The PDK used here is IHP SG13G2 with a modified .lib file: the timing, capacitance and power values were changed, while the .lef, .gds and wire RC files are unchanged. All results below are for the modified .lib, and differ from what the original PDK gives.

<file path="src/rtl/riscv_pkg.sv">
// Shared RISC-V core definitions: widths, ALU control codes, ALUOp
// encodings, the ID/EX payload record and the forwarding match helper.
package riscv_pkg;

  localparam int XLEN = 32;
  localparam int REGW = 5;

  // ALU control codes understood by the ALU
  localparam logic [3:0] ALU_AND     = 4'b0000;
  localparam logic [3:0] ALU_OR      = 4'b0001;
  localparam logic [3:0] ALU_ADD     = 4'b0010;
  localparam logic [3:0] ALU_SUB     = 4'b0110;
  localparam logic [3:0] ALU_ILLEGAL = 4'b1111;

  // ALUOp encodings produced by the main decoder
  localparam logic [1:0] ALUOP_MEM    = 2'b00;
  localparam logic [1:0] ALUOP_BRANCH = 2'b01;
  localparam logic [1:0] ALUOP_ARITH  = 2'b10;
  localparam logic [1:0] ALUOP_RSVD   = 2'b11;

  // Everything the stage holds for one instruction
  typedef struct packed {
    logic [XLEN-1:0] pc;
    logic [XLEN-1:0] rs1_data;
    logic [XLEN-1:0] rs2_data;
    logic [XLEN-1:0] imm;
    logic [REGW-1:0] rs1;
    logic [REGW-1:0] rs2;
    logic [REGW-1:0] rd;
    logic [3:0]      control;
    logic            illegal;
    logic            alu_src;
    logic            reg_write;
  } idex_payload_t;

  // Write-back hits a source operand; x0 is hardwired and never matches
  function automatic logic fwd_hit(input logic            we,
                                   input logic [REGW-1:0] wb_rd,
                                   input logic [REGW-1:0] rs);
    return we && (wb_rd != '0) && (wb_rd == rs);
  endfunction

endpackage

</file>
<file path="src/rtl/id_ex_stage_if.sv">
// Decode-side, write-back and ALU-side signals of the ID/EX stage.
// slave = the stage itself, master = its environment.
interface id_ex_stage_if;
  import riscv_pkg::*;

  // decode side
  logic            in_valid;
  logic            in_ready;
  logic [XLEN-1:0] in_pc;
  logic [XLEN-1:0] in_rs1_data;
  logic [XLEN-1:0] in_rs2_data;
  logic [XLEN-1:0] in_imm;
  logic [REGW-1:0] in_rs1;
  logic [REGW-1:0] in_rs2;
  logic [REGW-1:0] in_rd;
  logic [1:0]      in_alu_op;
  logic [2:0]      in_funct3;
  logic            in_funct7b5;
  logic            in_is_rtype;
  logic            in_alu_src;
  logic            in_reg_write;
  // write-back port
  logic            fwd_we;
  logic [REGW-1:0] fwd_rd;
  logic [XLEN-1:0] fwd_data;
  logic            flush;
  // ALU side
  logic            out_valid;
  logic            out_ready;
  logic [XLEN-1:0] out_rd1;
  logic [XLEN-1:0] out_rd2_or_imm;
  logic [3:0]      out_control;
  logic [XLEN-1:0] out_store_data;
  logic [REGW-1:0] out_rd;
  logic            out_reg_write;
  logic [XLEN-1:0] out_pc;
  logic            out_illegal;

  modport slave (
    input  in_valid, in_pc, in_rs1_data, in_rs2_data, in_imm,
           in_rs1, in_rs2, in_rd, in_alu_op, in_funct3, in_funct7b5,
           in_is_rtype, in_alu_src, in_reg_write,
           fwd_we, fwd_rd, fwd_data, flush, out_ready,
    output in_ready, out_valid, out_rd1, out_rd2_or_imm, out_control,
           out_store_data, out_rd, out_reg_write, out_pc, out_illegal
  );

  modport master (
    output in_valid, in_pc, in_rs1_data, in_rs2_data, in_imm,
           in_rs1, in_rs2, in_rd, in_alu_op, in_funct3, in_funct7b5,
           in_is_rtype, in_alu_src, in_reg_write,
           fwd_we, fwd_rd, fwd_data, flush, out_ready,
    input  in_ready, out_valid, out_rd1, out_rd2_or_imm, out_control,
           out_store_data, out_rd, out_reg_write, out_pc, out_illegal
  );

endinterface

</file>
<file path="src/rtl/alu_control_decode.sv">
// ALUOp/funct3/funct7 to 4-bit ALU control. Purely combinational so later
// stages can reuse it.
module alu_control_decode
  import riscv_pkg::*;
(
  input  logic [1:0] alu_op_i,
  input  logic [2:0] funct3_i,
  input  logic       funct7b5_i,
  input  logic       is_rtype_i,
  output logic [3:0] control_o,
  output logic       illegal_o
);

  // funct7b5 only means SUB for register-register ops; ADDI ignores it
  always_comb begin
    control_o = ALU_ILLEGAL;
    case (alu_op_i)
      ALUOP_MEM:    control_o = ALU_ADD;
      ALUOP_BRANCH: control_o = ALU_SUB;
      ALUOP_ARITH: begin
        case (funct3_i)
          3'b000:  control_o = (is_rtype_i && funct7b5_i) ? ALU_SUB : ALU_ADD;
          3'b111:  control_o = ALU_AND;
          3'b110:  control_o = ALU_OR;
          default: control_o = ALU_ILLEGAL;
        endcase
      end
      default:      control_o = ALU_ILLEGAL;
    endcase
  end

  assign illegal_o = (control_o == ALU_ILLEGAL);

endmodule

</file>
<file path="src/rtl/id_ex_stage.sv">
// ID/EX pipeline register: valid/ready capture of decoded fields, ALU
// control generation, write-back forwarding at capture and while stalled,
// and operand-B selection from registered state.
module id_ex_stage
  import riscv_pkg::*;
(
  input  logic          clk,
  input  logic          rst_n,
  id_ex_stage_if.slave  bus
);

  localparam logic [0:0] ST_EMPTY = 1'b0;
  localparam logic [0:0] ST_FULL  = 1'b1;

  logic [0:0]    state_q, state_d;
  idex_payload_t pl_q, pl_d;
  logic [3:0]    dec_ctrl;
  logic          dec_illegal;
  logic          xfer;
  logic          stalled;

  alu_control_decode u_dec (
    .alu_op_i   (bus.in_alu_op),
    .funct3_i   (bus.in_funct3),
    .funct7b5_i (bus.in_funct7b5),
    .is_rtype_i (bus.in_is_rtype),
    .control_o  (dec_ctrl),
    .illegal_o  (dec_illegal)
  );

  assign bus.in_ready = (state_q == ST_EMPTY) | bus.out_ready;
  assign xfer         = bus.in_valid & bus.in_ready;
  assign stalled      = (state_q == ST_FULL) & ~bus.out_ready;

  // Next state; flush wins and also swallows a same-cycle transfer
  always_comb begin
    state_d = state_q;
    if (bus.flush) begin
      state_d = ST_EMPTY;
    end else begin
      case (state_q)
        ST_EMPTY: state_d = xfer ? ST_FULL : ST_EMPTY;
        ST_FULL:  if (bus.out_ready) state_d = xfer ? ST_FULL : ST_EMPTY;
        default:  state_d = ST_EMPTY;
      endcase
    end
  end

  // Payload: load on transfer (forwarding the new sources), otherwise
  // patch held sources from write-back while stalled
  always_comb begin
    pl_d = pl_q;
    if (xfer) begin
      pl_d.pc        = bus.in_pc;
      pl_d.rs1_data  = fwd_hit(bus.fwd_we, bus.fwd_rd, bus.in_rs1) ?
                       bus.fwd_data : bus.in_rs1_data;
      pl_d.rs2_data  = fwd_hit(bus.fwd_we, bus.fwd_rd, bus.in_rs2) ?
                       bus.fwd_data : bus.in_rs2_data;
      pl_d.imm       = bus.in_imm;
      pl_d.rs1       = bus.in_rs1;
      pl_d.rs2       = bus.in_rs2;
      pl_d.rd        = bus.in_rd;
      pl_d.control   = dec_ctrl;
      pl_d.illegal   = dec_illegal;
      pl_d.alu_src   = bus.in_alu_src;
      pl_d.reg_write = bus.in_reg_write;
    end else if (stalled) begin
      if (fwd_hit(bus.fwd_we, bus.fwd_rd, pl_q.rs1)) pl_d.rs1_data = bus.fwd_data;
      if (fwd_hit(bus.fwd_we, bus.fwd_rd, pl_q.rs2)) pl_d.rs2_data = bus.fwd_data;
    end
  end

  // State and payload registers; reset clears everything to zero
  always_ff @(posedge clk or negedge rst_n) begin
    if (!rst_n) begin
      state_q <= ST_EMPTY;
      pl_q    <= '0;
    end else begin
      state_q <= state_d;
      pl_q    <= pl_d;
    end
  end

  assign bus.out_valid      = (state_q == ST_FULL);
  assign bus.out_rd1        = pl_q.rs1_data;
  assign bus.out_rd2_or_imm = pl_q.alu_src ? pl_q.imm : pl_q.rs2_data;
  assign bus.out_store_data = pl_q.rs2_data;
  assign bus.out_control    = pl_q.control;
  assign bus.out_illegal    = pl_q.illegal;
  assign bus.out_rd         = pl_q.rd;
  assign bus.out_reg_write  = pl_q.reg_write;
  assign bus.out_pc         = pl_q.pc;

endmodule

</file>
<file path="src/flat_wrapper.sv">
// flat-port wrapper written by rule: the top's interface ports become plain ports
module id_ex_stage_flat import riscv_pkg::*;
  (clk, rst_n, bus_in_valid, bus_in_pc, bus_in_rs1_data, bus_in_rs2_data, bus_in_imm, bus_in_rs1, bus_in_rs2, bus_in_rd, bus_in_alu_op, bus_in_funct3, bus_in_funct7b5, bus_in_is_rtype, bus_in_alu_src, bus_in_reg_write, bus_fwd_we, bus_fwd_rd, bus_fwd_data, bus_flush, bus_out_ready, bus_in_ready, bus_out_valid, bus_out_rd1, bus_out_rd2_or_imm, bus_out_control, bus_out_store_data, bus_out_rd, bus_out_reg_write, bus_out_pc, bus_out_illegal);
  id_ex_stage_if bus_i ();
  input  logic clk;
  input  logic rst_n;
  input wire logic [$bits(bus_i.in_valid)-1:0] bus_in_valid;
  input wire logic [$bits(bus_i.in_pc)-1:0] bus_in_pc;
  input wire logic [$bits(bus_i.in_rs1_data)-1:0] bus_in_rs1_data;
  input wire logic [$bits(bus_i.in_rs2_data)-1:0] bus_in_rs2_data;
  input wire logic [$bits(bus_i.in_imm)-1:0] bus_in_imm;
  input wire logic [$bits(bus_i.in_rs1)-1:0] bus_in_rs1;
  input wire logic [$bits(bus_i.in_rs2)-1:0] bus_in_rs2;
  input wire logic [$bits(bus_i.in_rd)-1:0] bus_in_rd;
  input wire logic [$bits(bus_i.in_alu_op)-1:0] bus_in_alu_op;
  input wire logic [$bits(bus_i.in_funct3)-1:0] bus_in_funct3;
  input wire logic [$bits(bus_i.in_funct7b5)-1:0] bus_in_funct7b5;
  input wire logic [$bits(bus_i.in_is_rtype)-1:0] bus_in_is_rtype;
  input wire logic [$bits(bus_i.in_alu_src)-1:0] bus_in_alu_src;
  input wire logic [$bits(bus_i.in_reg_write)-1:0] bus_in_reg_write;
  input wire logic [$bits(bus_i.fwd_we)-1:0] bus_fwd_we;
  input wire logic [$bits(bus_i.fwd_rd)-1:0] bus_fwd_rd;
  input wire logic [$bits(bus_i.fwd_data)-1:0] bus_fwd_data;
  input wire logic [$bits(bus_i.flush)-1:0] bus_flush;
  input wire logic [$bits(bus_i.out_ready)-1:0] bus_out_ready;
  output wire logic [$bits(bus_i.in_ready)-1:0] bus_in_ready;
  output wire logic [$bits(bus_i.out_valid)-1:0] bus_out_valid;
  output wire logic [$bits(bus_i.out_rd1)-1:0] bus_out_rd1;
  output wire logic [$bits(bus_i.out_rd2_or_imm)-1:0] bus_out_rd2_or_imm;
  output wire logic [$bits(bus_i.out_control)-1:0] bus_out_control;
  output wire logic [$bits(bus_i.out_store_data)-1:0] bus_out_store_data;
  output wire logic [$bits(bus_i.out_rd)-1:0] bus_out_rd;
  output wire logic [$bits(bus_i.out_reg_write)-1:0] bus_out_reg_write;
  output wire logic [$bits(bus_i.out_pc)-1:0] bus_out_pc;
  output wire logic [$bits(bus_i.out_illegal)-1:0] bus_out_illegal;
  assign bus_i.in_valid = bus_in_valid;
  assign bus_i.in_pc = bus_in_pc;
  assign bus_i.in_rs1_data = bus_in_rs1_data;
  assign bus_i.in_rs2_data = bus_in_rs2_data;
  assign bus_i.in_imm = bus_in_imm;
  assign bus_i.in_rs1 = bus_in_rs1;
  assign bus_i.in_rs2 = bus_in_rs2;
  assign bus_i.in_rd = bus_in_rd;
  assign bus_i.in_alu_op = bus_in_alu_op;
  assign bus_i.in_funct3 = bus_in_funct3;
  assign bus_i.in_funct7b5 = bus_in_funct7b5;
  assign bus_i.in_is_rtype = bus_in_is_rtype;
  assign bus_i.in_alu_src = bus_in_alu_src;
  assign bus_i.in_reg_write = bus_in_reg_write;
  assign bus_i.fwd_we = bus_fwd_we;
  assign bus_i.fwd_rd = bus_fwd_rd;
  assign bus_i.fwd_data = bus_fwd_data;
  assign bus_i.flush = bus_flush;
  assign bus_i.out_ready = bus_out_ready;
  assign bus_in_ready = bus_i.in_ready;
  assign bus_out_valid = bus_i.out_valid;
  assign bus_out_rd1 = bus_i.out_rd1;
  assign bus_out_rd2_or_imm = bus_i.out_rd2_or_imm;
  assign bus_out_control = bus_i.out_control;
  assign bus_out_store_data = bus_i.out_store_data;
  assign bus_out_rd = bus_i.out_rd;
  assign bus_out_reg_write = bus_i.out_reg_write;
  assign bus_out_pc = bus_i.out_pc;
  assign bus_out_illegal = bus_i.out_illegal;
  id_ex_stage u_core (.clk(clk), .rst_n(rst_n), .bus(bus_i));
endmodule
</file>
<file path="config.mk">
export PLATFORM = ihp-sg13g2
export DESIGN_NAME = id_ex_stage_flat
export DESIGN_NICKNAME = d
export VERILOG_FILES = /design/src/rtl/riscv_pkg.sv /design/src/rtl/id_ex_stage_if.sv /design/src/rtl/alu_control_decode.sv /design/src/rtl/id_ex_stage.sv /design/src/flat_wrapper.sv
export SDC_FILE = /design/constraint.sdc
export NUM_CORES = 1
export LEC_CHECK = 0
export BUFFER_PORTS_ARGS = -buffer_cell sg13g2_buf_2
export CAP_MARGIN = 10
export CORE_MARGIN = 20
export CORE_UTILIZATION = 45
export CTS_CLUSTER_DIAMETER = 100
export CTS_CLUSTER_SIZE = 6
export DETAILED_ROUTE_END_ITERATION = 6
export GPL_TIMING_DRIVEN = 0
export LIB_FILES = /design/modified/sg13g2_stdcell_typ_1p20V_25C.lib
export PLACE_DENSITY = 0.76
export SLEW_MARGIN = 20
export SYNTH_ARGS = -nofsm -noshare
export SYNTH_HDL_FRONTEND = slang
export SYNTH_SLANG_ARGS = --single-unit
</file>
<file path="constraint.sdc">
create_clock -name clk -period 2 [get_ports clk]
set_clock_uncertainty 0.1 [all_clocks]
set_input_delay 0.5 -clock clk [delete_from_list [all_inputs] [get_ports clk]]
set_output_delay 0.5 -clock clk [all_outputs]
set_load 0.03 [all_outputs]
</file>
<file path="ihp-sg13g2_excerpts/config.mk">
# From ihp-sg13g2/config.mk (excerpt)
# The design's config.mk overrides what is set with ?=.
export DONT_USE_CELLS += \
sg13g2_lgcp_1 \
sg13g2_sighold \
sg13g2_slgcp_1 \
sg13g2_dfrbp_2
export IO_PLACER_V ?= Metal2
export IO_PLACER_H ?= Metal3
export CORE_MARGIN ?= 17.5
export PLACE_DENSITY ?= 0.65
export MIN_ROUTING_LAYER    ?= Metal2
export MAX_ROUTING_LAYER    ?= Metal5
</file>
<file path="ihp-sg13g2_excerpts/tech.lef">
# From ihp-sg13g2/lef/sg13g2_tech.lef (excerpt)
LAYER Metal2
  TYPE ROUTING ;
  DIRECTION VERTICAL ;
  PITCH 0.48 ;
  WIDTH 0.20 ;
END Metal2
LAYER Metal3
  TYPE ROUTING ;
  DIRECTION HORIZONTAL ;
  PITCH 0.42 ;
  WIDTH 0.20 ;
END Metal3
LAYER Metal4
  TYPE ROUTING ;
  DIRECTION VERTICAL ;
  PITCH 0.48 ;
  WIDTH 0.20 ;
END Metal4
LAYER Metal5
  TYPE ROUTING ;
  DIRECTION HORIZONTAL ;
  PITCH 0.42 ;
  WIDTH 0.20 ;
END Metal5
# From ihp-sg13g2/lef/sg13g2_stdcell.lef (excerpt)
SITE CoreSite
  CLASS CORE ;
  SIZE 0.48 BY 3.78 ;
END CoreSite
</file>
<file path="ihp-sg13g2_excerpts/setRC.tcl">
# From ihp-sg13g2/setRC.tcl (excerpt)
# Resistance in kohm and capacitance in pF, per um of wire. Final timing uses extracted values instead.
set_layer_rc -layer Metal2 -resistance 2.53519E-03 -capacitance 1.69121E-04
set_layer_rc -layer Metal3 -resistance 1.54329E-03 -capacitance 1.82832E-04
set_layer_rc -layer Metal4 -resistance 6.31424E-04 -capacitance 1.66454E-04
set_layer_rc -layer Metal5 -resistance 6.84051E-04 -capacitance 8.57431E-05
set_wire_rc -signal -resistance 2.07259E-03 -capacitance 1.73072E-04
set_wire_rc -clock -resistance 2.48603E-03 -capacitance 1.44812E-04
</file>
<file path="ihp-sg13g2_excerpts/modified/cells.lib">
/* modified .lib (not the original values) */
/* Excerpt of the modified library that the flow read. Cells: for some kinds of gate, the type with
   the most instances after synthesis of the first run. It also covers part of the worst setup path
   after synthesis of the first run. Delay tables are given for some arcs of that path, cut to the
   rows and columns near its slews and loads. Of an arc's conditions, only those that set its delay
   on the path are kept. The other tables are samples, cut to their first index points. Other cells,
   attributes and tables are omitted. */
/* /design/modified/sg13g2_stdcell_typ_1p20V_25C.lib (modified) */
library (sg13g2_stdcell_typ_1p20V_25C) {
  delay_model : table_lookup;
  capacitive_load_unit (1,pf);
  leakage_power_unit : "1pW";
  time_unit : "1ns";
  voltage_unit : "1V";
  nom_voltage : 1.2;
  power_lut_template (POWER_7x7ds1) {
    variable_1 : input_transition_time;
    variable_2 : total_output_net_capacitance;
  }
  lu_table_template (TIMING_DELAY_7x7ds1) {
    variable_1 : input_net_transition;
    variable_2 : total_output_net_capacitance;
  }
  power_lut_template (passive_POWER_7x1ds1) {
    variable_1 : input_transition_time;
  }
  cell (sg13g2_a21oi_1) {
    area : 9.072;
    cell_leakage_power : 77.8444;
    pin (Y) {
      direction : "output";
      function : "!((A1*A2)+B1)";
      max_capacitance : 0.3;
    }
    pin (A1) {
      direction : "input";
      capacitance : 0.00289336;
      rise_capacitance : 0.00286648;
      fall_capacitance : 0.00292024;
    }
    pin (A2) {
      direction : "input";
      capacitance : 0.00292751;
      rise_capacitance : 0.00297199;
      fall_capacitance : 0.00288303;
    }
    pin (B1) {
      direction : "input";
      capacitance : 0.00276316;
      rise_capacitance : 0.00283085;
      fall_capacitance : 0.00269548;
    }
  }
  cell (sg13g2_a221oi_1) {
    area : 14.5152;
    pin (Y) {
      direction : "output";
      function : "!((A1*A2)+(B1*B2)+C1)";
      max_capacitance : 0.3;
      timing () {
        related_pin : "A2";
        timing_sense : negative_unate;
        timing_type : combinational;
        when : "(A1 * !B1 * !B2 * !C1)";
        cell_fall (TIMING_DELAY_7x7ds1) {
          index_1 ("0.174, 0.3294");
          index_2 ("0.001, 0.0234");
          values ( \
            "0.138972, 0.280333", \
            "0.183217, 0.349983" \
          );
        }
      }
      timing () {
        related_pin : "B1";
        timing_sense : negative_unate;
        timing_type : combinational;
        when : "(A1 * !A2 * B2 * !C1)";
        cell_rise (TIMING_DELAY_7x7ds1) {
          index_1 ("0.0186, 0.0966");
          index_2 ("0.001, 0.0234, 0.039");
          values ( \
            "0.11834, 0.367328, 0.537896", \
            "0.15141, 0.404178, 0.575486" \
          );
        }
      }
    }
    pin (A1) {
      direction : "input";
      capacitance : 0.00284789;
      rise_capacitance : 0.0028236;
      fall_capacitance : 0.00287218;
    }
    pin (A2) {
      direction : "input";
      capacitance : 0.00288237;
      rise_capacitance : 0.00292873;
      fall_capacitance : 0.00283602;
    }
    pin (B1) {
      direction : "input";
      capacitance : 0.00280755;
      rise_capacitance : 0.00279956;
      fall_capacitance : 0.00281554;
    }
    pin (B2) {
      direction : "input";
      capacitance : 0.00289977;
      rise_capacitance : 0.00296184;
      fall_capacitance : 0.0028377;
    }
    pin (C1) {
      direction : "input";
      capacitance : 0.00274166;
      rise_capacitance : 0.00281604;
      fall_capacitance : 0.00266729;
    }
  }
  cell (sg13g2_and3_1) {
    area : 12.7008;
    cell_leakage_power : 137.862;
    pin (X) {
      direction : "output";
      function : "(A*B*C)";
      max_capacitance : 0.3;
      timing () {
        related_pin : "A";
        timing_sense : positive_unate;
        timing_type : combinational;
        cell_rise (TIMING_DELAY_7x7ds1) {
          index_1 ("0.0186, 0.0966, 0.174");
          index_2 ("0.001, 0.0234");
          values ( \
            "0.0719203, 0.132406", \
            "0.09736, 0.158254", \
            "0.115879, 0.178002" \
          );
        }
      }
    }
    pin (A) {
      direction : "input";
      capacitance : 0.00286536;
      rise_capacitance : 0.00285732;
      fall_capacitance : 0.0028734;
    }
    pin (B) {
      direction : "input";
      capacitance : 0.00284128;
      rise_capacitance : 0.00288888;
      fall_capacitance : 0.00279369;
    }
    pin (C) {
      direction : "input";
      capacitance : 0.0028504;
      rise_capacitance : 0.00291157;
      fall_capacitance : 0.00278924;
    }
  }
  cell (sg13g2_buf_1) {
    area : 7.2576;
    cell_leakage_power : 97.079;
    pin (X) {
      direction : "output";
      function : "A";
      max_capacitance : 0.3;
      internal_power () {
        related_pin : "A";
        rise_power (POWER_7x7ds1) {
          index_1 ("0.0186, 0.0966, 0.174");
          index_2 ("0.001, 0.0234");
          values ( \
            "0.00445725, 0.00477705", \
            "0.00424558, 0.00450771", \
            "0.00427521, 0.0044675" \
          );
        }
      }
    }
    pin (A) {
      direction : "input";
      capacitance : 0.00237656;
      rise_capacitance : 0.00240737;
      fall_capacitance : 0.00234575;
    }
  }
  cell (sg13g2_buf_16) {
    area : 45.36;
    pin (X) {
      direction : "output";
      function : "A";
      max_capacitance : 4.8;
      timing () {
        related_pin : "A";
        timing_sense : positive_unate;
        timing_type : combinational;
        cell_fall (TIMING_DELAY_7x7ds1) {
          index_1 ("0.0186, 0.0966");
          index_2 ("0.001, 0.3744");
          values ( \
            "0.0435548, 0.0893964", \
            "0.0691083, 0.115843" \
          );
        }
      }
    }
    pin (A) {
      direction : "input";
      capacitance : 0.0179024;
      rise_capacitance : 0.0182026;
      fall_capacitance : 0.0176022;
    }
  }
  cell (sg13g2_buf_4) {
    area : 14.5152;
    pin (X) {
      direction : "output";
      function : "A";
      max_capacitance : 1.2;
      timing () {
        related_pin : "A";
        timing_sense : positive_unate;
        timing_type : combinational;
        cell_fall (TIMING_DELAY_7x7ds1) {
          index_1 ("0.0966, 0.174");
          index_2 ("0.001, 0.0936");
          values ( \
            "0.0688931, 0.113888", \
            "0.0859222, 0.132356" \
          );
        }
      }
    }
    pin (A) {
      direction : "input";
      capacitance : 0.00388726;
      rise_capacitance : 0.00405216;
      fall_capacitance : 0.00372237;
    }
  }
  cell (sg13g2_dfrbpq_1) {
    area : 48.9888;
    cell_leakage_power : 495.201;
    pin (Q) {
      direction : "output";
      function : "IQ";
      max_capacitance : 0.3;
      timing () {
        related_pin : "CLK";
        timing_sense : non_unate;
        timing_type : rising_edge;
        cell_rise (TIMING_DELAY_7x7ds1) {
          index_1 ("0.0186, 0.0966");
          index_2 ("0.001, 0.0234, 0.039");
          values ( \
            "0.164128, 0.232634, 0.278116", \
            "0.203577, 0.272687, 0.318291" \
          );
        }
      }
    }
    pin (CLK) {
      direction : "input";
      capacitance : 0.00285277;
      rise_capacitance : 0.00305843;
      fall_capacitance : 0.00261283;
      internal_power () {
        rise_power (passive_POWER_7x1ds1) {
          index_1 ("0.0186, 0.0966, 0.174");
          values ( \
            "0.0118201, 0.0114067, 0.011435" \
          );
        }
      }
    }
    pin (D) {
      direction : "input";
      capacitance : 0.00146221;
      rise_capacitance : 0.00145182;
      fall_capacitance : 0.00147261;
    }
    pin (RESET_B) {
      direction : "input";
      capacitance : 0.00523926;
      rise_capacitance : 0.00524949;
      fall_capacitance : 0.00523073;
    }
    ff (IQ,IQN) {
      clear : "RESET_B'";
      clocked_on : "CLK";
      next_state : "D";
    }
  }
  cell (sg13g2_inv_1) {
    area : 5.4432;
    cell_leakage_power : 78.754;
    pin (Y) {
      direction : "output";
      function : "!(A)";
      max_capacitance : 0.3;
      timing () {
        related_pin : "A";
        timing_sense : negative_unate;
        timing_type : combinational;
        cell_rise (TIMING_DELAY_7x7ds1) {
          index_1 ("0.0186, 0.0966, 0.174");
          index_2 ("0.001, 0.0234");
          values ( \
            "0.0213873, 0.0882928", \
            "0.0414267, 0.132474", \
            "0.0514377, 0.167471" \
          );
        }
      }
    }
    pin (A) {
      direction : "input";
      capacitance : 0.00278143;
      rise_capacitance : 0.00283162;
      fall_capacitance : 0.00273124;
    }
  }
  cell (sg13g2_mux2_1) {
    area : 18.144;
    cell_leakage_power : 197.071;
    pin (X) {
      direction : "output";
      function : "(!S*A0)+(S*A1)";
      max_capacitance : 0.3;
      timing () {
        related_pin : "A0";
        timing_sense : positive_unate;
        timing_type : combinational;
        cell_rise (TIMING_DELAY_7x7ds1) {
          index_1 ("0.0186, 0.0966");
          index_2 ("0.001, 0.0234, 0.039");
          values ( \
            "0.101091, 0.191455, 0.248255", \
            "0.146533, 0.237323, 0.294246" \
          );
        }
      }
      internal_power () {
        related_pin : "S";
        rise_power (POWER_7x7ds1) {
          index_1 ("0.0186, 0.0966, 0.174");
          index_2 ("0.001, 0.0234, 0.039");
          values ( \
            "0.00671681, 0.00699845, 0.0070188", \
            "0.00664922, 0.00691658, 0.0069598", \
            "0.00662613, 0.0068411, 0.00688668" \
          );
        }
      }
    }
    pin (A0) {
      direction : "input";
      capacitance : 0.00336447;
      rise_capacitance : 0.00341584;
      fall_capacitance : 0.00331308;
    }
    pin (A1) {
      direction : "input";
      capacitance : 0.00349038;
      rise_capacitance : 0.00354155;
      fall_capacitance : 0.00343921;
    }
    pin (S) {
      direction : "input";
      capacitance : 0.00611088;
      rise_capacitance : 0.00616687;
      fall_capacitance : 0.00605488;
    }
  }
  cell (sg13g2_nand3b_1) {
    area : 12.7008;
    cell_leakage_power : 166.81;
    pin (Y) {
      direction : "output";
      function : "!(!A_N*B*C)";
      max_capacitance : 0.3;
      timing () {
        related_pin : "A_N";
        timing_sense : positive_unate;
        timing_type : combinational;
        cell_rise (TIMING_DELAY_7x7ds1) {
          index_1 ("0.0186, 0.0966, 0.174");
          index_2 ("0.001, 0.0234, 0.039");
          values ( \
            "0.0560061, 0.12189, 0.166089", \
            "0.0901139, 0.156643, 0.200991", \
            "0.111775, 0.178755, 0.223162" \
          );
        }
      }
    }
    pin (A_N) {
      direction : "input";
      capacitance : 0.0026004;
      rise_capacitance : 0.00263545;
      fall_capacitance : 0.00256533;
    }
    pin (B) {
      direction : "input";
      capacitance : 0.00347852;
      rise_capacitance : 0.00360218;
      fall_capacitance : 0.00335483;
    }
    pin (C) {
      direction : "input";
      capacitance : 0.00349811;
      rise_capacitance : 0.00364005;
      fall_capacitance : 0.00335618;
    }
  }
  cell (sg13g2_nor4_1) {
    area : 10.8864;
    cell_leakage_power : 103.752;
    pin (Y) {
      direction : "output";
      function : "!(A+B+C+D)";
      max_capacitance : 0.3;
    }
    pin (A) {
      direction : "input";
      capacitance : 0.00295688;
      rise_capacitance : 0.00292288;
      fall_capacitance : 0.00299088;
    }
    pin (B) {
      direction : "input";
      capacitance : 0.00297297;
      rise_capacitance : 0.00296393;
      fall_capacitance : 0.002982;
    }
    pin (C) {
      direction : "input";
      capacitance : 0.00294261;
      rise_capacitance : 0.00295631;
      fall_capacitance : 0.0029289;
    }
    pin (D) {
      direction : "input";
      capacitance : 0.00280426;
      rise_capacitance : 0.00289522;
      fall_capacitance : 0.00271332;
    }
  }
  cell (sg13g2_nor4_2) {
    area : 21.7728;
    pin (Y) {
      direction : "output";
      function : "!(A+B+C+D)";
      max_capacitance : 0.6;
      timing () {
        related_pin : "A";
        timing_sense : negative_unate;
        timing_type : combinational;
        cell_rise (TIMING_DELAY_7x7ds1) {
          index_1 ("0.0186, 0.0966, 0.174");
          index_2 ("0.001, 0.0468");
          values ( \
            "0.133445, 0.463337", \
            "0.163992, 0.494544", \
            "0.183977, 0.517985" \
          );
        }
        cell_fall (TIMING_DELAY_7x7ds1) {
          index_1 ("0.0186, 0.0966, 0.174");
          index_2 ("0.001, 0.0468");
          values ( \
            "0.0331618, 0.101019", \
            "0.0736673, 0.158371", \
            "0.0984881, 0.203707" \
          );
        }
      }
    }
    pin (A) {
      direction : "input";
      capacitance : 0.00570129;
      rise_capacitance : 0.00563543;
      fall_capacitance : 0.00576715;
    }
    pin (B) {
      direction : "input";
      capacitance : 0.00565999;
      rise_capacitance : 0.00564281;
      fall_capacitance : 0.00567715;
    }
    pin (C) {
      direction : "input";
      capacitance : 0.00561534;
      rise_capacitance : 0.00564315;
      fall_capacitance : 0.00558753;
    }
    pin (D) {
      direction : "input";
      capacitance : 0.00547863;
      rise_capacitance : 0.00566149;
      fall_capacitance : 0.00529577;
    }
  }
  cell (sg13g2_o21ai_1) {
    area : 9.072;
    cell_leakage_power : 164.632;
    pin (Y) {
      direction : "output";
      function : "!((A1+A2)*B1)";
      max_capacitance : 0.3;
      timing () {
        related_pin : "A1";
        timing_sense : negative_unate;
        timing_type : combinational;
        cell_rise (TIMING_DELAY_7x7ds1) {
          index_1 ("0.0186, 0.0966, 0.174");
          index_2 ("0.001, 0.0234, 0.039");
          values ( \
            "0.0715204, 0.239281, 0.354153", \
            "0.102023, 0.273954, 0.389129", \
            "0.121856, 0.303629, 0.419225" \
          );
        }
      }
    }
    pin (A1) {
      direction : "input";
      capacitance : 0.0043493;
      rise_capacitance : 0.00446879;
      fall_capacitance : 0.00422981;
    }
    pin (A2) {
      direction : "input";
      capacitance : 0.00430937;
      rise_capacitance : 0.00455053;
      fall_capacitance : 0.00406822;
    }
    pin (B1) {
      direction : "input";
      capacitance : 0.00414042;
      rise_capacitance : 0.00425651;
      fall_capacitance : 0.00402434;
    }
  }
  cell (sg13g2_or2_1) {
    area : 9.072;
    cell_leakage_power : 116.044;
    pin (X) {
      direction : "output";
      function : "(A+B)";
      max_capacitance : 0.3;
      timing () {
        related_pin : "A";
        timing_sense : positive_unate;
        timing_type : combinational;
        cell_rise (TIMING_DELAY_7x7ds1) {
          index_1 ("0.0186, 0.0966, 0.174");
          index_2 ("0.001, 0.0234");
          values ( \
            "0.06764, 0.146809", \
            "0.112236, 0.192034", \
            "0.140996, 0.221837" \
          );
        }
      }
    }
    pin (A) {
      direction : "input";
      capacitance : 0.00237;
      rise_capacitance : 0.00236093;
      fall_capacitance : 0.00237906;
    }
    pin (B) {
      direction : "input";
      capacitance : 0.00220524;
      rise_capacitance : 0.002255;
      fall_capacitance : 0.00215546;
    }
  }
  cell (sg13g2_xnor2_1) {
    area : 14.5152;
    cell_leakage_power : 278.517;
    pin (Y) {
      direction : "output";
      function : "!(A^B)";
      max_capacitance : 0.3;
      timing () {
        related_pin : "A";
        timing_sense : non_unate;
        timing_type : combinational;
        cell_rise (TIMING_DELAY_7x7ds1) {
          index_1 ("0.0186, 0.0966");
          index_2 ("0.001, 0.0234");
          values ( \
            "0.041885, 0.14354", \
            "0.0630921, 0.168309" \
          );
        }
      }
    }
    pin (A) {
      direction : "input";
      capacitance : 0.00584666;
      rise_capacitance : 0.00588118;
      fall_capacitance : 0.00581214;
    }
    pin (B) {
      direction : "input";
      capacitance : 0.00529184;
      rise_capacitance : 0.00531399;
      fall_capacitance : 0.00526969;
    }
  }
}
</file>
# results with the modified .lib
* Cells and area after synthesis of the first run, for the excerpt's cell types
** Instances and area
- buf_1 :: number 176, total area 1277.3 µm²
- dfrbpq_1 :: number 150, total area 7348.3 µm²
- mux2_1 :: number 113, total area 2050.3 µm²
- nor4_1 :: number 113, total area 1230.2 µm²
- a21oi_1 :: number 69, total area 626.0 µm²
- a221oi_1 :: number 68, total area 987.0 µm²
- nand3b_1 :: number 65, total area 825.6 µm²
- and3_1 :: number 64, total area 812.9 µm²
- inv_1 :: number 37, total area 201.4 µm²
- buf_4 :: number 20, total area 290.3 µm²
- nor4_2 :: number 19, total area 413.7 µm²
- xnor2_1 :: number 10, total area 145.2 µm²
- buf_16 :: number 4, total area 181.4 µm²
- or2_1 :: number 4, total area 36.3 µm²
- o21ai_1 :: number 1, total area 9.1 µm²
- types not in the excerpt (12) :: number 90, total area 1081.4 µm²
- all cells :: number 1003, total area 17516.2 µm²

* Cell delays on the worst setup path before layout of the first run
OpenSTA, ideal clock, no wires.
** Start of the path
- Kind :: in2reg
- Arrival at the input port :: 0.5000 ns
** Arc by arc
- buf_16 :: pins A->X, transitions fall->fall, input slew 0.0000 ns, fanout 6, output load 0.0351 pF, arc delay 0.0416 ns
- nor4_2 :: pins A->Y, transitions fall->rise, input slew 0.0151 ns, fanout 5, output load 0.0144 pF, arc delay 0.2290 ns
- a221oi_1 :: pins A2->Y, transitions rise->fall, input slew 0.2172 ns, fanout 1, output load 0.0037 pF, arc delay 0.1693 ns
- buf_4 :: pins A->X, transitions fall->fall, input slew 0.1159 ns, fanout 10, output load 0.0818 pF, arc delay 0.1127 ns
- buf_16 :: pins A->X, transitions fall->fall, input slew 0.0528 ns, fanout 10, output load 0.0282 pF, arc delay 0.0581 ns
- a221oi_1 :: pins B1->Y, transitions fall->rise, input slew 0.0155 ns, fanout 1, output load 0.0056 pF, arc delay 0.1685 ns
- nor4_2 :: pins A->Y, transitions rise->fall, input slew 0.1728 ns, fanout 1, output load 0.0015 pF, arc delay 0.0992 ns
** End of the path
- Arrival time :: 1.3785 ns
- Data required time :: 1.7603 ns
- Setup slack :: 0.3818 ns

# results with the modified .lib
==> results of run 1 <==
[path summary, 6_finish.rpt]
path,slack (ps),cells after the start,endpoint
worst max-delay path,90,11,u_core.bus.out_rd1[17]
worst min-delay path,220,2,u_core.bus.out_control[1]
worst max register to register,270,8,u_core.bus.out_rd1[17]
worst min register to register,220,2,u_core.bus.out_control[1]
max in group asynchronous,820,5,u_core.bus.out_pc[16]
min in group asynchronous,480,2,u_core.pl_q[31]
[power groups by stage]
| stage | combinational [uW] | clock [uW] | sequential (uW) |
|---|---|---|---|
| 2_1_floorplan | 1120 | 0 | 4840 |
| 3_3_place_gp | 1720 | 0 | 4890 |
| 3_5_place_dp | 1830 | 0 | 4890 |
| 4_1_cts | 1850 | 3020 | 4870 |
| 5_1_grt | 1980 | 3170 | 4900 |
| 6_report | 1850 | 3010 | 4870 |
[what timing repair did]
action                                  CTS  global route
endpoints found under the hold margin     0             0
setup buffers                             0             2
gates resized for setup                   1             3
pin swaps                                 0             4
endpoints found under the setup margin    8            48
[cells by family after synthesis]
group / Yosys count / share of synthesized area
mux: 113 / 0.117
xor+xnor: 20 / 0.0166
flops: 150 / 0.420
simple gates: 316 / 0.216
compound gates: 142 / 0.0955
buf+inv: 262 / 0.136
[metrics by stage]
step / setup WS (ps) / utilization / TNS (ps) / power (uW)
floorplan: 382 / - / 0 / 5960
detailed placement: -244 / 0.565 / -11050 / 6730
global route: 1.85 / 0.608 / 0 / 10100
CTS: 10.3 / 0.606 / 0 / 9740
global placement: -254 / 0.540 / -28980 / 6620
finish: 93.4 / 0.608 / 0 / 9730
[Yosys cell counts]
master	n
a221oi_1	68
o21ai_1	1
nand2_1	9
buf_1	176
xnor2_1	10
or3_1	1
xor2_1	10
nor4_1	113
buf_2	7
and2_1	1
nand3b_1	65
or2_1	4
buf_8	11
nor3_1	2
a21o_1	4
and4_1	2
a21oi_1	69
nand3_1	35
dlygate4sd2_1	7
mux2_1	113
buf_16	4
dfrbpq_1	150
inv_1	37
and3_1	64
buf_4	20
nand2b_1	1
nor4_2	19
[cell type report]
type / instances / area share
Buffer: 225 / 0.0943
Clock buffer: 49 / 0.0653
Clock inverter: 10 / 0.00236
Inverter: 37 / 0.00874
Multi-Input combinational cell: 591 / 0.338
Sequential cell: 150 / 0.319
Timing Repair Buffer: 464 / 0.172
[registers in the layout, indices dropped and copies added (netlist names), 3 cells and up]
register / count
u_core.bus.out_control: 3
u_core.bus.out_rd: 5
u_core.bus.out_pc: 32
u_core.pl_q: 43
u_core.bus.out_store_data: 32
u_core.bus.out_rd1: 32
[per-layer routing]
metal	GRT usage	vias to the layer above	part of all wire
Metal5	0	-	0.0017
Metal1	-	4821	-
Metal3	0.210	483	0.47
Metal4	0.0124	18	0.069
Metal2	0.288	4630	0.46
[worst max-delay path, cell delays in order]
cell,delay [ps]
buf_16,30
buf_1,120
nor4_2,110
buf_2,70
a221oi_1,210
buf_4,110
buf_2,140
buf_8,80
buf_1,110
a221oi_1,120
nor4_1,250
==> metrics.txt, run 1 <==
run status finished with violations; failing checks max-fanout violations; cell row count 51; max-fanout violation count 1; Overflow after GRT 0; startpoint types input pin; Pre-antenna DRT Iters 5; post-route ant nets 0; CP Max Fanout 8; Metal3 WL 26100 microns; Vias 9952; CP Data Arrival Time 1870 ps; area occupied by multi-input gates 7790 sq um; worst hold start u_core.bus.out_control[1]; Cells after Synth 1003; root buf cell buf_8; internal power 7270 uW; Worst EP required 1960 ps; die height 237 microns; Area Growth Syn to Fin 31.6%; Switch Pwr 2460 uW; Mapped Nets 1198; Die Wd 237 microns; leading area contributor after synthesis dfrbpq_1; most common cell after layout, fill and taps aside buf_2; CTS tree built; CP Capture Type register; fin crit period 1910 ps; clk slew on worst S/H paths 20 ps; global placer's final weighted congestion 0.580; FMAX 524 MHz; hold_buf cts 0; Metal4 WL 3780 microns; Seq/Total Area, Yosys 0.420; reg2reg start u_core.bus.out_valid; Pins Over Slew Limit 0; initial antenna violation count 0; clock buffer depth 3; Tcrit/Tclk final 0.953; dpl hpwl 45400 microns; largest net degree at the start of global routing 17; register area 7350 sq um; Placed Instances 1461; RSZ-0062 raised after global routing false; drt drc 0; ratio of cells with drive above 1 in the final layout 0.291; Sw Share 0.253; Worst Setup SP bus_fwd_rd[1]; Synth area leaders dfrbpq_1 (42%), mux2_1 (12%), buf_1 (7.3%); WS Path Type input pin to register; Yosys top cell area share 0.420; Worst-Margin Slew 294 ps; Hold Path Class register to register; Core Box Area 37900 sq um; CTS H-Tree Depth 5; Final setup viols 0; Comb pwr share 0.190; DIE AREA 56300 sq um; Clock power frac 0.309; drt first-iter violations 587; n_taps 0; Max Cap Viol 0; Fin Hold WS 219 ps; CTS Buf Count 49; final instance area 23000 sq um; Via-to-Cell Ratio 6.52; Final Hold Fails 0; latest clock arrival within the worst-skew pair 250 ps; Mean Syn Cell Area 17.5 sq um; LEAKAGE 1.12 uW; Avg WL per Cell 36.1 microns; Final nets 1713; YS warnings 1; synthesized area 17500 sq um; Worst VDD drop 10600 uV; total track usage 0.125; initial core utilization 0.462; clock tree sinks 150; commonest cells after routing, fill and taps aside buf_2 (341), buf_1 (306), dfrbpq_1 (150); Sequential Power Share 0.501; final wirelength 55100 microns; Slew HR 0.883; DP Area 21400 sq um; Non-Filler Instances 1526; Ant. Diodes 0; Yosys reg bits 150; port bufs 329; Filler Cell Count 2052; length of routed wiring on Metal2 25100 microns; Synth cell types 27; vias in the first global route 10100; IO Pins 336; power density over the cells 422 nW/um^2; global-route wire length before repair 78500 microns
Note: power is estimated with default switching activity, not from simulation.
==> run 2, diff against run 1 <==
--- a/config.mk
+++ b/config.mk
@@ -5,7 +5,7 @@
 export SDC_FILE = /design/constraint.sdc
 export NUM_CORES = 1
 export LEC_CHECK = 0
-export BUFFER_PORTS_ARGS = -buffer_cell sg13g2_buf_2
+export BUFFER_PORTS_ARGS = -buffer_cell sg13g2_buf_1
 export CAP_MARGIN = 10
 export CORE_MARGIN = 20
 export CORE_UTILIZATION = 45
# results with the modified .lib
==> run 2 against run 1 <==
Compared with the run above: the run still ends with max-fanout violations unresolved; first-iteration DRC count up 28%; hold slack worse by 6.6 ps; maximum frequency down 1.4%; setup slack got worse by 27 ps; via count shrank 0.54%; clock-buffer cell count is the same; sequential share of layout area is 0.83 points higher; register-to-register slack lost 40 ps.
==> metrics.txt, run 2 (same netlist as run 1, synthesis figures left out) <==
run status finished with violations; failing checks max-fanout violations; root buf cell buf_8; Avg WL per Cell 35.5 microns (-1.6%); ratio of cells with drive above 1 in the final layout 0.0761 (-0.215); length of routed wiring on Metal2 24300 microns (-3.2%); Vias 9898 (-0.54%); CTS H-Tree Depth 5 (unchanged); largest net degree at the start of global routing 17 (unchanged); startpoint types input pin; fin crit period 1930 ps (+27.2 ps); clk slew on worst S/H paths 20 ps (about the same); Final Hold Fails 0 (unchanged); clock tree sinks 150 (unchanged); Biggest register u_core.pl_q; Largest register FFs 43 (unchanged); IO Pins 336 (unchanged); clock buffer depth 3 (unchanged); CTS Buf Count 49 (unchanged); Worst VDD drop 9620 uV (-9.6%); Metal4 WL 3970 microns (+5.2%); Worst-Margin Slew 296 ps (+1.34 ps); Ant. Diodes 0 (unchanged); Pins Over Slew Limit 0 (unchanged); Post-Route Setup TNS 0 ps (unchanged); dpl hpwl 45000 microns (-0.70%); Metal3 WL 25800 microns (-1.3%); DIE AREA 56300 sq um (unchanged); DP Area 20800 sq um (-2.8%); Core Box Area 37900 sq um (unchanged); hold_buf cts 0 (unchanged); max-fanout violation count 1 (unchanged); port bufs 329 (unchanged); r2r setup slk 230 ps (-40 ps); global placer's final weighted congestion 0.584 (+0.60%); Final nets 1712 (-0.058%); Tcrit/Tclk final 0.967 (+0.0136); final instance area 22500 sq um (-2.6%); n_taps 0 (unchanged); die height 237 microns (unchanged); most common cell after layout, fill and taps aside buf_1; Die Wd 237 microns (unchanged); Area Growth Syn to Fin 28.2%; Filler Cell Count 2026 (-1.3%); commonest cells after routing, fill and taps aside buf_1 (634), dfrbpq_1 (150), mux2_1 (113); CP Max Fanout 8 (unchanged); post-route setup slack 66.2 ps (-27.2 ps); total track usage 0.124 (-0.00154); Pre-antenna DRT Iters 5 (unchanged); global-route wire length before repair 77500 microns (-1.3%); RSZ-0062 raised after global routing false; cell row count 51 (unchanged); initial core utilization 0.462 (unchanged); CP Capture Type primary output; Via-to-Cell Ratio 6.49 (-0.48%); Crit-path slowest cell buf_1; Worst Path Buf+Inv 8 (+1); drt drc 0 (unchanged); CTS tree built; Worst EP required 1400 ps (-560 ps); initial antenna violation count 0 (unchanged); Slew HR 0.882 (about the same); FMAX 517 MHz (-1.4%); CP dominant cell by count buf_1; CP peak stage delay 140 ps (-110 ps); final wirelength 54200 microns (-1.6%); WS Path Type input pin to primary output; drt first-iter violations 754 (+28%); cell family with most CP delay buffers and inverters; ordered cell list for the critical path buf_1 -> nand2b_1 -> buf_1 -> buf_1 -> buf_8 -> buf_2 -> buf_1 -> buf_1 -> buf_1; Hold Path Class register to register; CP Data Arrival Time 1330 ps (-540 ps); latest clock arrival within the worst-skew pair 240 ps (about the same); post-route ant nets 0 (unchanged); Overflow after GRT 0 (unchanged); power density over the cells 428 nW/um^2 (+1.4%); Max Cap Viol 0 (unchanged); vias in the first global route 10000 (-1.0%); Setup WS pre-CTS -223 ps (+20.3 ps); Final setup viols 0 (unchanged); LEAKAGE 1.16 uW (+3.3%)
run 2: cell types whose count changed in the layout (fill, tap and decap cells not counted), sizes merged:
cell,change
buf,-1
run 2: what timing repair did:
item                                    in CTS  in global routing
pin swaps                                    0                  1
setup buffers                                0                  1
gates resized for setup                      1                  6
endpoints found under the setup margin       8                 54
run 2: worst reg2reg max path, stage delays in order, from the launching register on:
cell and delay [ps]:
dfrbpq_1 200, nand2b_1 60, buf_1 80, buf_1 120, nand2_1 60, buf_1 180
buf_2 120, buf_1 160, buf_1 110, buf_1 170, mux2_1 280
run 2: final cells by class:
cell class	count	area, sq um	share of cell area
multi-input cells	591	7800	0.347
flip-flops and latches	150	7350	0.327
repair buffers	463	3370	0.150
plain buffers	225	2170	0.0968
clock buffers	49	1500	0.0670
inverters	37	201	0.00897
clock inverters	10	54.4	0.00242
run 2: through the flow:
| step | power (uW) | cells | utilization | hold WS, ps |
|---|---|---|---|---|
| floorplan | 5960 | 1003 | - | 181 |
| global placement | 6540 | 1332 | 0.525 | 195 |
| detailed placement | 6620 | 1461 | 0.549 | 199 |
| CTS | 9640 | 1520 | 0.590 | 205 |
| global route | 9930 | 1525 | 0.592 | 227 |
| finish | 9620 | 1525 | 0.592 | 212 |
run 2: worst paths after layout:
path,depth (start not counted),endpoint,start
setup / recovery,9,bus_in_ready,bus_out_ready
hold / removal,2,u_core.bus.out_control[2],u_core.bus.out_control[2]
setup reg to reg,10,u_core.bus.out_pc[28],u_core.bus.out_valid
hold reg to reg,2,u_core.bus.out_control[2],u_core.bus.out_control[2]
max in group asynchronous,5,u_core.pl_q[29],rst_n
min in group asynchronous,2,u_core.bus.out_pc[26],rst_n
run 2: layer usage:
| metal | global-route usage | share of wire | vias to the layer above |
|---|---|---|---|
| Metal5 | 0 | 0.0021 | - |
| Metal4 | 0.0119 | 0.073 | 19 |
| Metal3 | 0.210 | 0.48 | 534 |
| Metal2 | 0.282 | 0.45 | 4529 |
| Metal1 | - | - | 4816 |
run 2: report_power, final:
group / internal, uW / switching, uW
clock network: 1850 / 1150
registers: 4720 / 150
logic: 604 / 1140
==> run 3, diff against run 2 <==
==> constraint.sdc (replaced) <==
create_clock -name clk -period 2 [get_ports clk]
set_clock_uncertainty 0.1 [all_clocks]
set_input_delay 0.1 -clock clk [delete_from_list [all_inputs] [get_ports clk]]
set_output_delay 0.1 -clock clk [all_outputs]
set_load 0.03 [all_outputs]
# results with the modified .lib
==> run 3 against run 2 <==
Compared with the run above: combinational power up 6%; first-iteration DRC count rose by 22%; critical path type is now register to register; clock-buffer cell count did not move; largest power group unchanged; wire length up 6.4%; the flow still finishes with violations (max-fanout violations); non-clock buffer count rose by 87; maximum frequency increased by 8.5%; register-to-register slack barely moved.
==> metrics.txt, run 3 (same netlist as run 1, synthesis figures left out) <==
Pins Over Slew Limit 0 (unchanged); CTS Buf Count 49 (unchanged); Avg WL per Cell 35.7 microns (+0.62%); port bufs 329 (unchanged); global placer's final weighted congestion 0.584 (unchanged); n_taps 0 (unchanged); post_cts resized 0 (-1); clock buffer depth 3 (unchanged); root buf cell buf_8; WS Path Type register to register; startpoint types register; Setup WS pre-CTS 177 ps (+400 ps); FMAX 561 MHz (+8.5%); LEAKAGE 1.10 uW (-4.8%); CP Data Arrival Time 1790 ps (+460 ps); latest clock arrival within the worst-skew pair 240 ps (about the same); Pwr Total 9740 uW (+1.3%); CP Capture Type register; Placed Instances 1461 (unchanged); Ant. Diodes 0 (unchanged); CTS tree built; Area Growth Syn to Fin 36.2%; drt first-iter violations 920 (+22%); ratio of cells with drive above 1 in the final layout 0.0682 (-0.00783); total track usage 0.132 (+0.00833); global-route wire length before repair 82800 microns (+6.7%); CTS H-Tree Depth 5 (unchanged); Slew HR 0.877 (-0.00486); Tcrit/Tclk final 0.891 (-0.0759); fin util 0.629 (+0.0370); Via-to-Cell Ratio 6.48 (-0.13%); run status finished with violations; dpl hpwl 45000 microns (unchanged); vias in the first global route 10500 (+5.0%); Core Box Area 37900 sq um (unchanged); DIE AREA 56300 sq um (unchanged); drt drc 0 (unchanged); cell row count 51 (unchanged); Max Cap Viol 0 (unchanged); Hold Path Class input pin to register; failing checks max-fanout violations; clock tree sinks 150 (unchanged); IO Pins 336 (unchanged); Final Hold Fails 0 (unchanged); final wirelength 57600 microns (+6.4%); Final setup viols 0 (unchanged); initial core utilization 0.462 (unchanged); Worst Reg-to-Reg Cells 10 (unchanged); clk slew on worst S/H paths 20 ps (about the same); largest net degree at the start of global routing 17 (unchanged); power density over the cells 408 nW/um^2 (-4.7%); Non-Filler Instances 1612 (+5.7%); Worst-Margin Slew 308 ps (+12.2 ps); commonest cells after routing, fill and taps aside buf_1 (638), dfrbpq_1 (150), mux2_1 (113), nor4_1 (113), dlygate4sd3_1 (88); most common cell after layout, fill and taps aside buf_1; Hold Path Stages 2 (unchanged); Pre-antenna DRT Iters 5 (unchanged); fin crit period 1780 ps (-152 ps); max-fanout violation count 1 (unchanged); Worst VDD drop 12100 uV (+26%); post-route ant nets 0 (unchanged); Vias 10400 (+5.6%); Post-Route Setup TNS 0 ps (unchanged); CP Max Fanout 8 (unchanged); Worst EP required 2010 ps (+610 ps); initial antenna violation count 0 (unchanged); post-route setup slack 218 ps (+152 ps); die height 237 microns (unchanged); Largest register FFs 43 (unchanged); Biggest register u_core.pl_q; RSZ-0062 raised after global routing false; Die Wd 237 microns (unchanged); Final nets 1799 (+5.1%); Overflow after GRT 0 (unchanged)
run 3: area by class of cell:
| type | instances | area (sq um) |
|---|---|---|
| Timing Repair Buffer | 550 | 4790 |
| Inverter | 37 | 201 |
| Multi-Input combinational cell | 591 | 7790 |
| Fill cell | 1873 | 14100 |
| Sequential cell | 150 | 7350 |
| Clock buffer | 49 | 1500 |
| Buffer | 225 | 2170 |
| Clock inverter | 10 | 54.4 |
run 3: power breakdown:
group / switching, uW / total [uW] / internal, uW
Combinational: 1170 / 1850 / 674
Clock: 1160 / 3020 / 1850
Sequential: 157 / 4880 / 4720
Total: 2490 / 9740 / 7250
run 3: per-stage QoR:
step	hold WS (ps)	instance area, sq um
2_1_floorplan	59.6	17500
3_3_place_gp	156	19900
3_5_place_dp	154	20800
4_1_cts	0.0245	23800
5_1_grt	3.34	23900
6_report	12.5	23900
run 3: timing repair:
action                    4_1_cts  5_1_grt
hold buffers                   88        0
setup buffers                   0        0
hold endpoints to repair       91        0
run 3: metal layers:
metal	GRT usage	wire [microns]	vias up
Metal1	-	-	5001
Metal2	0.312	26900	4850
Metal3	0.213	26300	585
Metal4	0.0144	4340	13
Metal5	0	57	-
run 3: worst paths after layout:
path	startpoint	to	slack [ps]
min	bus_in_rs2[1]	u_core.pl_q[13]	10
max in group asynchronous	rst_n	u_core.pl_q[26]	1190
min reg2reg	u_core.bus.out_control[2]	u_core.bus.out_control[2]	210
max	u_core.bus.out_valid	u_core.bus.out_pc[28]	220
max reg2reg	u_core.bus.out_valid	u_core.bus.out_pc[28]	220
min in group asynchronous	rst_n	u_core.bus.out_pc[26]	120
run 3: critical path: stages, from the launching register on:
cell      delay, ps
dfrbpq_1        200
nand2b_1         60
buf_1            80
buf_1           110
nand2_1          60
buf_1           180
buf_2           120
buf_1           160
buf_1           120
buf_1           170
mux2_1          280
